`config.mk`:
```
export PLATFORM = ihp-sg13g2
export DESIGN_NAME = mux_n_pipe
export DESIGN_NICKNAME = d
export VERILOG_FILES = /design/src/rtl/mux_n_pipe.sv
export SDC_FILE = /design/constraint.sdc
export NUM_CORES = 1
export LEC_CHECK = 0
export BUFFER_PORTS_ARGS = -buffer_cell sg13g2_buf_2
export CAP_MARGIN = 20
export CORE_MARGIN = 20
export CORE_UTILIZATION = 46
export CTS_CLUSTER_SIZE = 8
export DETAILED_ROUTE_END_ITERATION = 10
export PLACE_DENSITY = 0.86
export SETUP_SLACK_MARGIN = 0.1
export SLEW_MARGIN = 20
export SYNTH_ARGS = -nofsm -noshare
export SYNTH_HDL_FRONTEND = slang
export SYNTH_SLANG_ARGS = --single-unit
```
`constraint.sdc`:
```
create_clock -name clk -period 1.6 [get_ports clk]
set_clock_uncertainty 0.05 [all_clocks]
set_input_delay 0.16 -clock clk [delete_from_list [all_inputs] [get_ports clk]]
set_output_delay 0.16 -clock clk [all_outputs]
set_load 0.02 [all_outputs]
```
`src/rtl/mux_n_pipe.sv`:
```
`default_nettype none
// ============================================================================
// Module     : mux_n_pipe
// Description: N:1 WIDTH-bit select stage behind a valid/ready output register,
//              with sync flush and a delivered-beat counter.
//              Optional skid entry: define MUX_N_PIPE_SKID_EN.
// Revision   : 1.0 - initial release
// ============================================================================
module mux_n_pipe #(
  parameter int WIDTH = 32,
  parameter int N     = 4,
  parameter int CNTW  = 16,
  localparam int SELW = $clog2(N)
) (
  input  logic               clk,
  input  logic               rst_n,
  input  logic               flush,
  input  logic               in_valid,
  output logic               in_ready,
  input  logic [SELW-1:0]    in_sel,
  input  logic [N*WIDTH-1:0] in_data,
  output logic               out_valid,
  input  logic               out_ready,
  output logic [WIDTH-1:0]   out_data,
  output logic [SELW-1:0]    out_sel,
  output logic               out_err,
  output logic [CNTW-1:0]    beat_cnt
);

  localparam logic [1:0] c_st_empty = 2'd0;
  localparam logic [1:0] c_st_full  = 2'd1;

  logic [WIDTH-1:0] w_ch [N];
  logic [WIDTH-1:0] w_pick_data;
  logic             w_pick_err;
  logic             w_in_ready;
  logic             w_accept;
  logic             w_deliver;

  logic [1:0]       r_state;
  logic [WIDTH-1:0] r_out_data;
  logic [SELW-1:0]  r_out_sel;
  logic             r_out_err;
  logic [CNTW-1:0]  r_beat_cnt;

  generate
    for (genvar k = 0; k < N; k++) begin : g_ch
      assign w_ch[k] = in_data[k*WIDTH +: WIDTH];
    end
  endgenerate

  // Out-of-range selects produce zero data and raise the error flag.
  always_comb begin
    w_pick_data = '0;
    w_pick_err  = 1'b1;
    for (int k = 0; k < N; k++) begin
      if (in_sel == SELW'(k)) begin
        w_pick_data = w_ch[k];
        w_pick_err  = 1'b0;
      end
    end
  end

  assign w_accept  = in_valid && w_in_ready;
  assign w_deliver = (r_state != c_st_empty) && out_ready;

  assign in_ready  = w_in_ready;
  assign out_valid = (r_state != c_st_empty);
  assign out_data  = r_out_data;
  assign out_sel   = r_out_sel;
  assign out_err   = r_out_err;
  assign beat_cnt  = r_beat_cnt;

`ifdef MUX_N_PIPE_SKID_EN
  localparam logic [1:0] c_st_skid = 2'd2;

  logic [WIDTH-1:0] r_skid_data;
  logic [SELW-1:0]  r_skid_sel;
  logic             r_skid_err;

  // Ready depends only on state and flush, never on out_ready.
  assign w_in_ready = !flush && (r_state != c_st_skid);

  always_ff @(posedge clk or negedge rst_n) begin
    if (!rst_n) begin
      r_state     <= c_st_empty;
      r_out_data  <= '0;
      r_out_sel   <= '0;
      r_out_err   <= 1'b0;
      r_skid_data <= '0;
      r_skid_sel  <= '0;
      r_skid_err  <= 1'b0;
    end else if (flush) begin
      r_state     <= c_st_empty;
      r_out_data  <= '0;
      r_out_sel   <= '0;
      r_out_err   <= 1'b0;
      r_skid_data <= '0;
      r_skid_sel  <= '0;
      r_skid_err  <= 1'b0;
    end else begin
      case (r_state)
        c_st_empty: begin
          if (w_accept) begin
            r_out_data <= w_pick_data;
            r_out_sel  <= in_sel;
            r_out_err  <= w_pick_err;
            r_state    <= c_st_full;
          end
        end
        c_st_full: begin
          if (w_accept && w_deliver) begin
            r_out_data <= w_pick_data;
            r_out_sel  <= in_sel;
            r_out_err  <= w_pick_err;
          end else if (w_accept) begin
            r_skid_data <= w_pick_data;
            r_skid_sel  <= in_sel;
            r_skid_err  <= w_pick_err;
            r_state     <= c_st_skid;
          end else if (w_deliver) begin
            r_state <= c_st_empty;
          end
        end
        c_st_skid: begin
          if (w_deliver) begin
            r_out_data <= r_skid_data;
            r_out_sel  <= r_skid_sel;
            r_out_err  <= r_skid_err;
            r_state    <= c_st_full;
          end
        end
        default: r_state <= c_st_empty;
      endcase
    end
  end
`else
  // Stage may refill in the same cycle the held beat leaves.
  assign w_in_ready = !flush && ((r_state == c_st_empty) || out_ready);

  always_ff @(posedge clk or negedge rst_n) begin
    if (!rst_n) begin
      r_state    <= c_st_empty;
      r_out_data <= '0;
      r_out_sel  <= '0;
      r_out_err  <= 1'b0;
    end else if (flush) begin
      r_state    <= c_st_empty;
      r_out_data <= '0;
      r_out_sel  <= '0;
      r_out_err  <= 1'b0;
    end else if (w_accept) begin
      r_out_data <= w_pick_data;
      r_out_sel  <= in_sel;
      r_out_err  <= w_pick_err;
      r_state    <= c_st_full;
    end else if (w_deliver) begin
      r_state <= c_st_empty;
    end
  end
`endif

  // A deliver that coincides with flush still counts.
  always_ff @(posedge clk or negedge rst_n) begin
    if (!rst_n) begin
      r_beat_cnt <= '0;
    end else if (w_deliver) begin
      r_beat_cnt <= r_beat_cnt + CNTW'(1);
    end
  end

endmodule
`default_nettype wire

```
Word level (Yosys, flattened, before mapping). Index checks and enable logic that the tools add are counted. W data, S select, Z words.

Word-level logic and storage cells: 36. Output and inout port bits: 53. Input port bits: 135. Bits in registers: 53.

Reductions and logical operators: 10. Add/sub/neg operators: 1. Equality and inequality tests: 3. Muxes and demuxes: 17.

Operators with widths (number): $mux W32 (6); $add A16 B1 Y16 const B (1); $mux W2 (5); $mux W1 (6); $eq A2 B2 Y1 const B (2); $logic_not A2 Y1 (2); $reduce_bool A2 Y1 (2); $logic_and A1 B1 Y1 (3); $reduce_bool A3 Y1 (1); $eq A2 B1 Y1 const B (1); $logic_not A1 Y1 (1); $logic_or A1 B1 Y1 (1).

Logic depth before layout (Yosys ltp). Gate-level depths: netlist of the first run.

Depth in word-level cells: 7. Gate-level depth with buffers: 6.

Worst setup path before layout of the first run. No wires, ideal clock.

Path type: register to register. From: reg r_state[0]. To: reg r_beat_cnt[15], in the netlist beat_cnt[15]. Clock period less this slack: 1.227 ns. Cell stages (with the launch flop): 5. Arrival: 1.053 ns. Data required time: 1.426 ns. Slack: 0.373 ns. Library setup time: 0.124 ns. Cells stage by stage: dfrbpq_1 nand4_1 nor4_2 nand4_1 xnor2_1.

Longest elaborated chain between the ends: 2.

RTL lines: from (decl) (line 40) `logic [1:0] r_state;`; from (signal assigned) (line 143) `r_state <= c_st_empty;`; from (signal assigned) (line 148) `r_state <= c_st_empty;`; from (signal assigned) (line 156) `r_state <= c_st_full;`; $reduce_bool A2 Y1 (line 65) `assign w_deliver = (r_state != c_st_empty) && out_ready;`; $logic_and A1 B1 Y1 (line 65); to (signal assigned) (line 168) `r_beat_cnt <= r_beat_cnt + CNTW'(1);`; to (decl) (line 44) `logic [CNTW-1:0] r_beat_cnt;`.

Every way passes these cells. A chain may end at the register's enable or synchronous reset.

Worst setup path in the final report of the first run. Ends and elaborated chain as after synthesis.

==> results of run 1 <==
-- flip-flops by register name, summed over array words and instances (netlist names) --
signal	flops
out_sel	2
out_data	32
beat_cnt	16
r_state	1
-- routing by layer --
metal,GRT usage [%],part of all wire (%),vias up
Metal3,14.8,48,31
Metal5,0,0,-
Metal4,0,1.0,0
Metal2,20.9,51,1050
Metal1,-,-,1280
-- worst max path at each step --
| stage | startpoint | to | slack [ps] | cells after the start |
|---|---|---|---|---|
| after floorplan | r_state[0] | beat_cnt[15] | 370 | 4 |
| after global placement | out_ready | beat_cnt[15] | 360 | 5 |
| after detailed placement | r_state[0] | beat_cnt[15] | 260 | 4 |
| after CTS | r_state[0] | beat_cnt[15] | 250 | 4 |
| after global routing | r_state[0] | beat_cnt[15] | 140 | 4 |
| final | r_state[0] | beat_cnt[15] | 250 | 4 |
-- layout by cell type, fill, tap and decap left out, drive strengths merged --
cell,netlist,final
mux2,34,34
nor4,2,2
nand2,8,8
nor2b,34,34
xnor2,12,12
mux4,32,32
nor2,2,2
nand3,5,5
tielo,1,1
nand2b,1,1
nand4,4,4
a21oi,2,2
inv,1,6
xor2,4,4
and4,2,2
buf,17,223
dfrbpq,51,51
-- where the power goes --
group	total, W	internal [W]	switching, W
registers	0.00197	0.00190	0.0000710
logic	0.000627	0.000356	0.000271
clock network	0.000492	0.000217	0.000275
total	0.00309	0.00247	0.000617
-- through the flow --
step                area, sq um  util (%)
floorplan                  5290         -
global placement           7080      64.8
detailed placement         7080      64.8
CTS                        7240      66.3
global route               7240      66.3
finish                     7240      66.3
-- kinds of logic after synthesis --
kind of cell	synth area share, %
flip-flops	47.3
AO/OA/AOI/OAI	0.343
buffers and inverters	2.71
other	0.137
multiplexers	34.7
AND/OR/NAND/NOR	10.4
XOR/XNOR	4.39
-- worst reg2reg max path, stage by stage (launching register included) --
cell	delay, ps
sg13g2_dfrbpq_1	260
sg13g2_nand4_1	320
sg13g2_nor4_2	300
sg13g2_nand4_1	180
sg13g2_xnor2_1	120
-- final cells by class --
class | count | area share [%]
Tie cell | 1 | 0.100
Sequential cell | 51 | 34.5
Inverter | 1 | 0.0752
Multi-Input combinational cell | 142 | 36.4
Timing Repair Buffer | 214 | 26.7
Clock buffer | 9 | 1.80
Clock inverter | 5 | 0.376
==> results.md, run 1 <==
Status:
- The run finished with clean final reports.

Clock tree:
- Clock tree synthesis inserted a total of 9 buffers.
- The number of clock sinks is 51.
- The number of hold buffers added after CTS was 0.
- The longest clock path from root to sink contains 2 buffers.
- The number of levels the H-tree was split into is 3.
- The cell chosen for the clock root is sg13g2_buf_4.
- The number of instances resized during post-cts repair is 0.
- Post-CTS timing repair inserted 0 buffers for setup.
- Clock-pin slew was measured on the worst setup and hold paths at 50 ps.
- The CTS tree is built.
- The later-pin clock latency in the skew report is 240 ps.

Timing:
- For the pin with the worst max-slew slack, the measured transition is 309 ps.
- The worst-case headroom to the max-slew limit is 87.7%.
- After routing, the total negative slack on setup checks comes to 0 ps.
- Hold is met by 41.7 ps.
- The count of final hold-check violations is 0.
- The number of max-fanout violations in the final report is 0.
- Setup repair after global routing left no endpoint under its margin.
- Setup violations remaining at the end of the flow were counted as 0.
- The highest attainable clock frequency is 0.740 GHz.
- The part of the cycle the worst path needs is 84.4%.
- The minimum clock period after layout is 1350 ps.
- The number of pins exceeding their max-slew limit in the final report is 0.
- The worst setup margin is 249 ps.

Finish:
- Summing all multi-input logic gate instances after layout gives 2640 sq um.
- The filler-free cell count of the finished design is 423.
- In the final layout, the share of cells above drive strength 1 is 48.2%.
- The filler cells instantiated in the layout total 532.
- The number of nets in the layout is 555.
- The diode insertion count for antenna repair is 0.
- Registers take 2500 sq um.
- Compared with the post-synthesis result, the final layout area differs by 36.9%.

Critical path:
- The number of buffers and inverters on the critical path is 0.
- By startpoint and endpoint, the worst setup path is classified as flip-flop to flip-flop.
- The endpoint of the worst register-to-register path is beat_cnt[15].
- The highest-delay cell along the critical path is sg13g2_nand4_1.
- STA classifies the critical path endpoint as a flip-flop.
- Data on the critical path arrives at its endpoint at 1420 ps.
- The number of cells traversed by the worst register-to-register path is 4.
- Traced cell by cell, the critical path runs through nand4_1, nor4_2, nand4_1, xnor2_1.
- The highest cell delay on the worst timing path is 320 ps.
- Counting stages on the worst path, the most repeated cell is sg13g2_nand4_1.
- The register-to-register setup slack is 250 ps.
- In this design, the largest share of critical-path delay is due to simple AND/OR/NAND/NOR gates.
- The start of the worst register-to-register path is r_state[0].
- Of all nets on the critical path, the largest fanout is 7.
- The critical path data required time is 1670 ps.
- The category of the worst setup path launch point is a flip-flop.

Pwr:
- The total design power is 0.00309 W.
- The maximum vdd ir drop is 4040 uV.
- For this design the ratio of total power to cell area is 426 nW/um^2.
- Summed over all cells, the static leakage comes to 282 nW.

Placement:
- During placement, the flow inserted port buffers numbering 186.
- The minimum setup slack after placement is 260 ps.
- The cell count after placement is 409.
- The HPWL after detailed placement is 12100 um.
- The placer's final routability congestion estimate is 0.622.

Floorplan:
- The vertical die dimension is 147 um.
- Once the floorplan was initialized, standard cells occupied 48.4% of the core.
- The die span in x is 147 um.
- The total number of placement rows is 27.
- The well tap count is 0.
- The top-level port count is 188.
- The die covers 21700 sq um.
- The core area is 10900 sq um.

Logic synthesis:
- In this run, synthesis produced a sequential element count of 51.
- For this run, the number of Yosys warnings is 1.
- The predominant post-synthesis flop cell is sg13g2_dfrbpq_1.
- The number of distinct library cells after synthesis is 18.
- The most area-hungry cell type in the Yosys netlist is sg13g2_dfrbpq_1.
- After synthesis, the largest area contributor takes up 47.3% of total cell area.
- Among all cell types in the netlist, the one instantiated most often is sg13g2_dfrbpq_1.
- Summing the sequential cell areas from Yosys gives 47.3% of the chip area.
- The synthesized netlist net count is 347.
- The gate count after technology mapping is 212.
- The synthesized area per cell is 24.9 sq um.
- Counting instances in the post-synthesis netlist gives the leading cell types as sg13g2_dfrbpq_1, sg13g2_mux2_1, sg13g2_nor2b_1.
- The synthesized netlist occupies a cell area of 5290 sq um.
- By area the synthesized netlist is led by sg13g2_dfrbpq_1, sg13g2_mux4_1, sg13g2_mux2_1, sg13g2_nor2b_1, sg13g2_xnor2_1.

GRT:
- The maximum number of pins on one net before global-route repair is 9.
- The first global-routing pass estimated 20500 um of wire.
- The initial antenna violation count is 0.
- The via count of the first global-routing pass was 2691.
- The all-layer global routing usage is 8.75%.
- The residual overflow from global routing is 0.

Hold path:
- For hold timing, the worst endpoint is r_state[0].
- The worst hold path passes through 3 cells.
- The path class of the tightest hold or removal check is input port to flip-flop.
- The hold path startpoint is in_valid.

Routing:
- The total wire length is 14100 um.
- The remaining design rule violation count is 0.
- After the first detailed-routing iteration, the DRC count stood at 85.
- The count of TritonRoute iterations in the first routing pass is 4.
- Using the TritonRoute via totals, the vias-per-cell ratio works out to 5.58.
- After detailed routing, the average wire length per cell comes to 33.3 um.
- The count of nets left with antenna violations after detail routing is 0.
- The routed wire length on Metal3 is 6770 um.
- The Metal4 layer wire length in the routed design is 144 um.
- The final route contains 2361 vias.
- The wire length on Metal2 is 7170 um.

Run:
- Max-cap violations in this run came to 0.
Power figures use the tool's default switching activity.
==> run 2, diff against run 1 <==
Clock period 1.6 ns to 1.3 ns, I/O delays scaled along.
==> run 2 against run 1 <==
Net effect:
- cell count up 2.1%
- final area up 0.80%
- first-iteration DRC count up 52%
- critical path depth up 2
- via count up 0.47%
- critical path type unchanged
- combinational power up 24%
- count of clock-buffer cells in the layout unchanged
- non-clock buffer count up 9
- flip-flop and latch count unchanged
- global-route usage about the same
==> results.md, run 2 (synthesis gave the netlist of run 1 again) <==
Status:
- The run finished with clean final reports.

Timing:
- The number of pins exceeding their max-slew limit in the final report is 0 (unchanged).
- The highest attainable clock frequency is 0.897 GHz (+21%).
- The worst-case headroom to the max-slew limit was 89.8% (+2.2 points).
- The number of max-fanout violations in the final report was 0 (unchanged).
- Setup repair after global routing left no endpoint under its margin.
- The worst setup margin was 185 ps (-64.0 ps).
- The count of final hold-check violations is 0 (unchanged).
- The part of the cycle the worst path needs was 85.8% (+1.3 points).
- The number of setup violations in the final report is 0 (unchanged).
- The pin slew with the least headroom to its limit was 255 ps (-54.2 ps).
- The final total negative setup slack came to 0 ps (unchanged).
- The minimum clock period after layout is 1120 ps (-236 ps).
- The final-layout worst hold slack is 41.3 ps (-0.463 ps).

Clock tree:
- The total clock buffers created by CTS was 9 (unchanged).
- The number of clock sinks is 51 (unchanged).
- The number of hold buffers added after CTS was 0 (unchanged).
- TritonCTS built the clock tree.
- The later-pin clock latency in the skew report was 230 ps (about the same).
- The number of levels the H-tree was split into is 3 (unchanged).
- The clock-pin slew reported for the worst setup and hold paths after clock tree synthesis was 50 ps (about the same).
- The deepest clock path buffer count was 2 (unchanged).
- In this run the clock root is driven by a sg13g2_buf_4.

Routing:
- The count of TritonRoute iterations in the first routing pass is 4 (unchanged).
- The wire length on Metal2 was 7270 um (+1.5%).
- The count of nets left with antenna violations after detail routing is 0 (unchanged).
- The first-iteration detailed-routing DRC count is 129 (+52%).
- The number of vias per cell after detailed routing is 5.49 (-1.6%).
- The total wire length is 13900 um (-1.0%).
- The routed wire length on Metal3 came to 6590 um (-2.7%).
- The Metal4 layer wire length in the routed design is 82 um (-43%).
- The routed wirelength normalized by instance count was 32.3 um (-3.1%).
- The via total after detailed routing is 2372 (+0.47%).
- The remaining design rule violation count is 0 (unchanged).

Floorplan:
- The vertical die dimension is 147 um (unchanged).
- The die area is 21700 sq um (unchanged).
- The die span in x is 147 um (unchanged).
- The initial standard-cell utilization of the core came to 48.4% (unchanged).
- The top-level port count came to 188 (unchanged).
- The well tap count is 0 (unchanged).
- The total number of placement rows is 27 (unchanged).
- The core area is 10900 sq um (unchanged).

Placement:
- The HPWL after detailed placement was 12100 um (-0.63%).
- The count of input and output buffers is 186 (unchanged).
- The minimum setup slack after placement is 165 ps (-95.0 ps).
- The placer's final routability congestion estimate is 0.630 (+1.3%).

Finish:
- The diode insertion count for antenna repair is 0 (unchanged).
- The number of fill cells is 528 (-0.75%).
- The number of nets in the layout was 564 (+1.6%).
- The number of flip-flops in the largest register is 32 (unchanged).
- The register cell area after layout is 2500 sq um (+0.15%).
- The commonest non-fill, non-tap cell in the layout is sg13g2_buf_2.
- In the layout the commonest cells are sg13g2_buf_2, sg13g2_dfrbpq_1, sg13g2_nor2b_1, sg13g2_mux2_1, sg13g2_mux4_1.
- The proportion of layout cells with a drive suffix above 1 is 47.5% (-0.77 points).
- The multi-input gate area in the final layout is 2640 sq um (unchanged).
- Compared with the post-synthesis result, the final layout area differs by 38.0%.

Critical path:
- The critical path goes through nand4_1, buf_2, nor4_2, buf_1, nand3_1, xnor2_1.
- The highest-delay cell along the critical path is sg13g2_dfrbpq_2.
- The worst setup path is launched from a flip-flop.
- The critical path endpoint category is a flip-flop.
- The critical path data required time is 1360 ps (-310 ps).
- The arrival time reported for the critical path endpoint came to 1180 ps (-240 ps).
- The cell family contributing the most delay on the critical path is simple AND/OR/NAND/NOR gates.
- The highest cell delay on the worst timing path came to 220 ps (-100 ps).
- The number of buffer and inverter instances along the worst setup path is 2 (+2).
- The maximum net fanout on the critical path is 7 (unchanged).
- The critical path in this run is classified as flip-flop to flip-flop.

Pwr:
- The leakage power total is 277 nW (-2.0%).
- The maximum vdd ir drop came to 9430 uV (+130%).
- The power density over the cells was 522 nW/um^2 (+22%).

GRT:
- The via count of the first global-routing pass was 2733 (+1.6%).
- The all-layer global routing usage was 8.77% (+0.014 points).
- The initial antenna violation count is 0 (unchanged).
- The residual overflow from global routing was 0 (unchanged).
- The global-route wire length before repair is 20600 um (+0.49%).
- The maximum number of pins on one net before global-route repair is 9 (unchanged).

Hold path:
- The path category of the worst min-delay check is input port to asynchronous set/reset pin.

Run:
- The number of maximum-capacitance violations is 0 (unchanged).
run 2: changes by cell type in the layout (fill, tap and decap cells not counted), sizes merged:
cell	previous run	this run
buf	223	232
run 2: worst register-to-register path, stage delays in order, from the launching register on:
cell             delay [ps]
sg13g2_dfrbpq_2         220
sg13g2_nand4_1          130
sg13g2_buf_2            120
sg13g2_nor4_2           160
sg13g2_buf_1            120
sg13g2_nand3_1          100
sg13g2_xnor2_1          100
run 2: what timing repair did:
action	CTS	global route
setup buffers	0	2
setup endpoints to repair	0	2
gates resized for setup	0	3
run 2: metrics by stage:
stage / instances / power (W) / instance area [sq um] / utilization, %
after global routing: 432 / 0.00395 / 7300 / 66.8
after CTS: 430 / 0.00383 / 7280 / 66.6
after detailed placement: 416 / 0.00323 / 7120 / 65.2
after floorplan: 212 / 0.00286 / 5290 / -
after global placement: 416 / 0.00321 / 7120 / 65.2
final: 432 / 0.00381 / 7300 / 66.8
run 2: power breakdown:
group          switching [W]  internal [W]
combinational       0.000338      0.000442
sequential         0.0000855       0.00234
clock               0.000334      0.000267
run 2: final timing paths:
kind / start / endpoint / slack (ps) / cells past startpoint
max in group asynchronous: rst_n / beat_cnt[10] / 650 / 3
worst max register to register: r_state[0] / beat_cnt[14] / 180 / 6
worst max-delay path: r_state[0] / beat_cnt[14] / 180 / 6
min in group clk: in_valid / r_state[0] / 40 / 3
worst min-delay path: rst_n / out_data[7] / 40 / 1
worst min register to register: beat_cnt[15] / beat_cnt[15] / 240 / 1
run 2: metal layers:
layer	vias up	share of wire [%]	GRT usage, %
Metal3	22	47	14.6
Metal4	0	0.59	0.0428
Metal2	1054	52	21.1
Metal1	1296	-	-
Metal5	-	0	0
run 2: cell type report:
type | count | share of cell area (%)
Tie cell | 1 | 0.0995
Clock buffer | 9 | 1.79
Timing Repair Buffer | 223 | 27.2
Multi-Input combinational cell | 142 | 36.2
Clock inverter | 5 | 0.373
Inverter | 1 | 0.0746
Sequential cell | 51 | 34.3
==> run 3, diff against run 2 <==
Settings changed: CORE_MARGIN 20 to 24.
==> run 3 against run 2 <==
Net effect:
- via count decreased by 2.6%
- register-to-register slack improved by 20 ps
- clock power decreased by 0.8%
- total power decreased by 0.18%
- combinational power about the same
- largest power group unchanged
- routed wire length increased by 5.3%
- first-iteration DRC count decreased by 32%
- setup slack improved by 23 ps
- highest routed layer unchanged
- global-route usage decreased by 0.61 points
- sequential power about the same
- count of clock-buffer cells in the layout unchanged
- cell count increased by 0.23%
==> results.md, run 3 (synthesis gave the netlist of run 1 again) <==
Timing:
- Setup repair after global routing left no endpoint under its margin.
- The highest attainable clock frequency came to 0.915 GHz (+2.1%).
- The final total negative setup slack is 0 ps (unchanged).
- The worst setup margin came to 207 ps (+22.5 ps).
- The count of final hold-check violations is 0 (unchanged).
- The worst-case headroom to the max-slew limit is 90.7% (+0.84 points).
- The number of pins exceeding their max-slew limit in the final report came to 0 (unchanged).
- The number of setup violations in the final report is 0 (unchanged).
- The number of max-fanout violations in the final report is 0 (unchanged).
- The part of the cycle the worst path needs is 84.0% (-1.7 points).
- The pin slew with the least headroom to its limit was 234 ps (-21.1 ps).
- The minimum clock period after layout is 1090 ps (-22.5 ps).

Floorplan:
- The vertical die dimension was 155 um (+5.4%).
- The total number of placement rows came to 27 (unchanged).
- The die span in x is 155 um (+5.4%).
- The die area is 24100 sq um (+11%).
- The well tap count is 0 (unchanged).
- The core area is 10900 sq um (unchanged).
- The top-level port count is 188 (unchanged).
- The initial standard-cell utilization of the core was 48.4% (unchanged).

GRT:
- The via count of the first global-routing pass is 2667 (-2.4%).
- The all-layer global routing usage is 8.15% (-0.61 points).
- The maximum number of pins on one net before global-route repair is 9 (unchanged).
- The residual overflow from global routing is 0 (unchanged).
- The global-route wire length before repair was 21100 um (+2.5%).
- The initial antenna violation count was 0 (unchanged).

Critical path:
- The most prevalent standard cell on the critical path is sg13g2_nand4_1.
- The number of buffer and inverter instances along the worst setup path came to 1 (-1).
- The family with the most delay on the worst path is simple AND/OR/NAND/NOR gates.
- The logic depth of the worst setup path including buffers came to 5 (-1).
- The register-to-register setup slack was 210 ps (+20 ps).
- The signal on the critical path passes through nand4_1, buf_2, nor4_2, nand4_1, xnor2_1.
- The worst setup path is captured at a flip-flop.
- The number of cells traversed by the worst register-to-register path is 5 (-1).
- The highest cell delay on the worst timing path is 220 ps (about the same).
- In this run the worst setup path terminates at beat_cnt[15].
- The highest-delay cell along the critical path is sg13g2_dfrbpq_2.
- The start point of the critical path is r_state[0].
- The worst register-to-register path ends at beat_cnt[15].
- The arrival time reported for the critical path endpoint is 1160 ps (-20 ps).
- The maximum net fanout on the critical path was 7 (unchanged).
- STA classifies the critical path startpoint as a flip-flop.
- The setup path with the least slack is of type flip-flop to flip-flop.
- The critical path data required time is 1360 ps (about the same).
- The startpoint identified for the worst register-to-register timing path is r_state[0].

Routing:
- The Metal4 layer wire length in the routed design is 45 um (-45%).
- The routed wire length on Metal3 is 6960 um (+5.7%).
- The via total after detailed routing is 2310 (-2.6%).
- The total wire length came to 14700 um (+5.3%).
- The remaining design rule violation count is 0 (unchanged).
- The routed wirelength normalized by instance count came to 33.9 um (+5.0%).
- The number of vias per cell after detailed routing is 5.33 (-2.8%).
- The wire length on Metal2 is 7670 um (+5.4%).
- The count of TritonRoute iterations in the first routing pass came to 4 (unchanged).
- The first-iteration detailed-routing DRC count was 88 (-32%).
- The count of nets left with antenna violations after detail routing is 0 (unchanged).

Finish:
- The diode insertion count for antenna repair came to 0 (unchanged).
- The proportion of layout cells with a drive suffix above 1 was 47.8% (+0.35 points).
- The number of nets in the layout is 565 (+0.18%).
- The layout-stage area growth over the synthesis result is 38.2%.
- The library cells used most frequently in the layout, excluding fill and tap cells, are sg13g2_buf_2, sg13g2_dfrbpq_1, sg13g2_nor2b_1, sg13g2_mux2_1, sg13g2_mux4_1.
- The number of flip-flops in the largest register is 32 (unchanged).
- The commonest non-fill, non-tap cell in the layout is sg13g2_buf_2.

Run:
- The number of maximum-capacitance violations is 0 (unchanged).

Pwr:
- The total design power is 0.00380 W (-0.18%).
- The maximum vdd ir drop is 6170 uV (-35%).
- The power density over the cells is 520 nW/um^2 (-0.33%).
- The leakage power total is 285 nW (+3.1%).

Clock tree:
- The number of hold buffers added after CTS is 0 (unchanged).
- The later-pin clock latency in the skew report is 230 ps (about the same).
- The cell chosen for the clock root is sg13g2_buf_4.
- The total clock buffers created by CTS is 9 (unchanged).
- The CTS tree is built.
- The number of clock sinks is 51 (unchanged).
- The deepest clock path buffer count is 2 (unchanged).
- The number of levels the H-tree was split into is 3 (unchanged).
- The clock-pin slew reported for the worst setup and hold paths after clock tree synthesis is 50 ps (about the same).

Hold path:
- The worst hold path depth is 2.
- The worst hold path belongs to the class input port to flip-flop.

Placement:
- The HPWL after detailed placement is 12900 um (+6.9%).
- The minimum setup slack after placement is 131 ps (-33.4 ps).
- The count of input and output buffers is 186 (unchanged).
- The placer's final routability congestion estimate is 0.621 (-1.5%).

Status:
- The flow ran to the end, and the final reports show no timing, DRC or antenna violations.
==> run 3: report_power, final <==
part	switching (W)	internal, W	total (W)
Combinational	0.000339	0.000442	0.000781
Clock	0.000329	0.000267	0.000596
Sequential	0.0000851	0.00234	0.00242
==> run 3: through the flow <==
step	instance area, sq um	util (%)	instances	hold slack (ps)
finish	7310	66.9	433	37.6
global route	7310	66.9	433	33.3
CTS	7280	66.7	430	36.2
detailed placement	7120	65.2	416	236
global placement	7120	65.2	416	224
floorplan	5290	-	212	175
==> run 3: cell type report <==
| cell class | count | area [sq um] |
|---|---|---|
| fillers | 491 | 3620 |
| multi-input cells | 142 | 2640 |
| flip-flops and latches | 51 | 2500 |
| repair buffers | 224 | 2000 |
| clock buffers | 9 | 131 |
| clock inverters | 5 | 27.2 |
| tie cells | 1 | 7.26 |
| inverters | 1 | 5.44 |
==> run 3: layer usage <==
layer / GRT usage (%) / vias up / part of all wire [%]
Metal1: - / 1300 / -
Metal2: 19.5 / 996 / 52
Metal3: 13.7 / 14 / 47
Metal4: 0 / 0 / 0.31
Metal5: 0 / - / 0
==> run 3: how the worst min path moves through the flow <==
stage / start / to / slack (ps)
floorplan: in_valid / r_state[0] / 170
global placement: beat_cnt[15] / beat_cnt[15] / 220
detailed placement: beat_cnt[15] / beat_cnt[15] / 240
finish: flush / r_state[0] / 40
global route: flush / r_state[0] / 30
CTS: flush / r_state[0] / 40
==> run 3: what timing repair did <==
action,CTS,global route
gates resized for setup,0,1
setup buffers,0,3
endpoints found under the setup margin,0,5
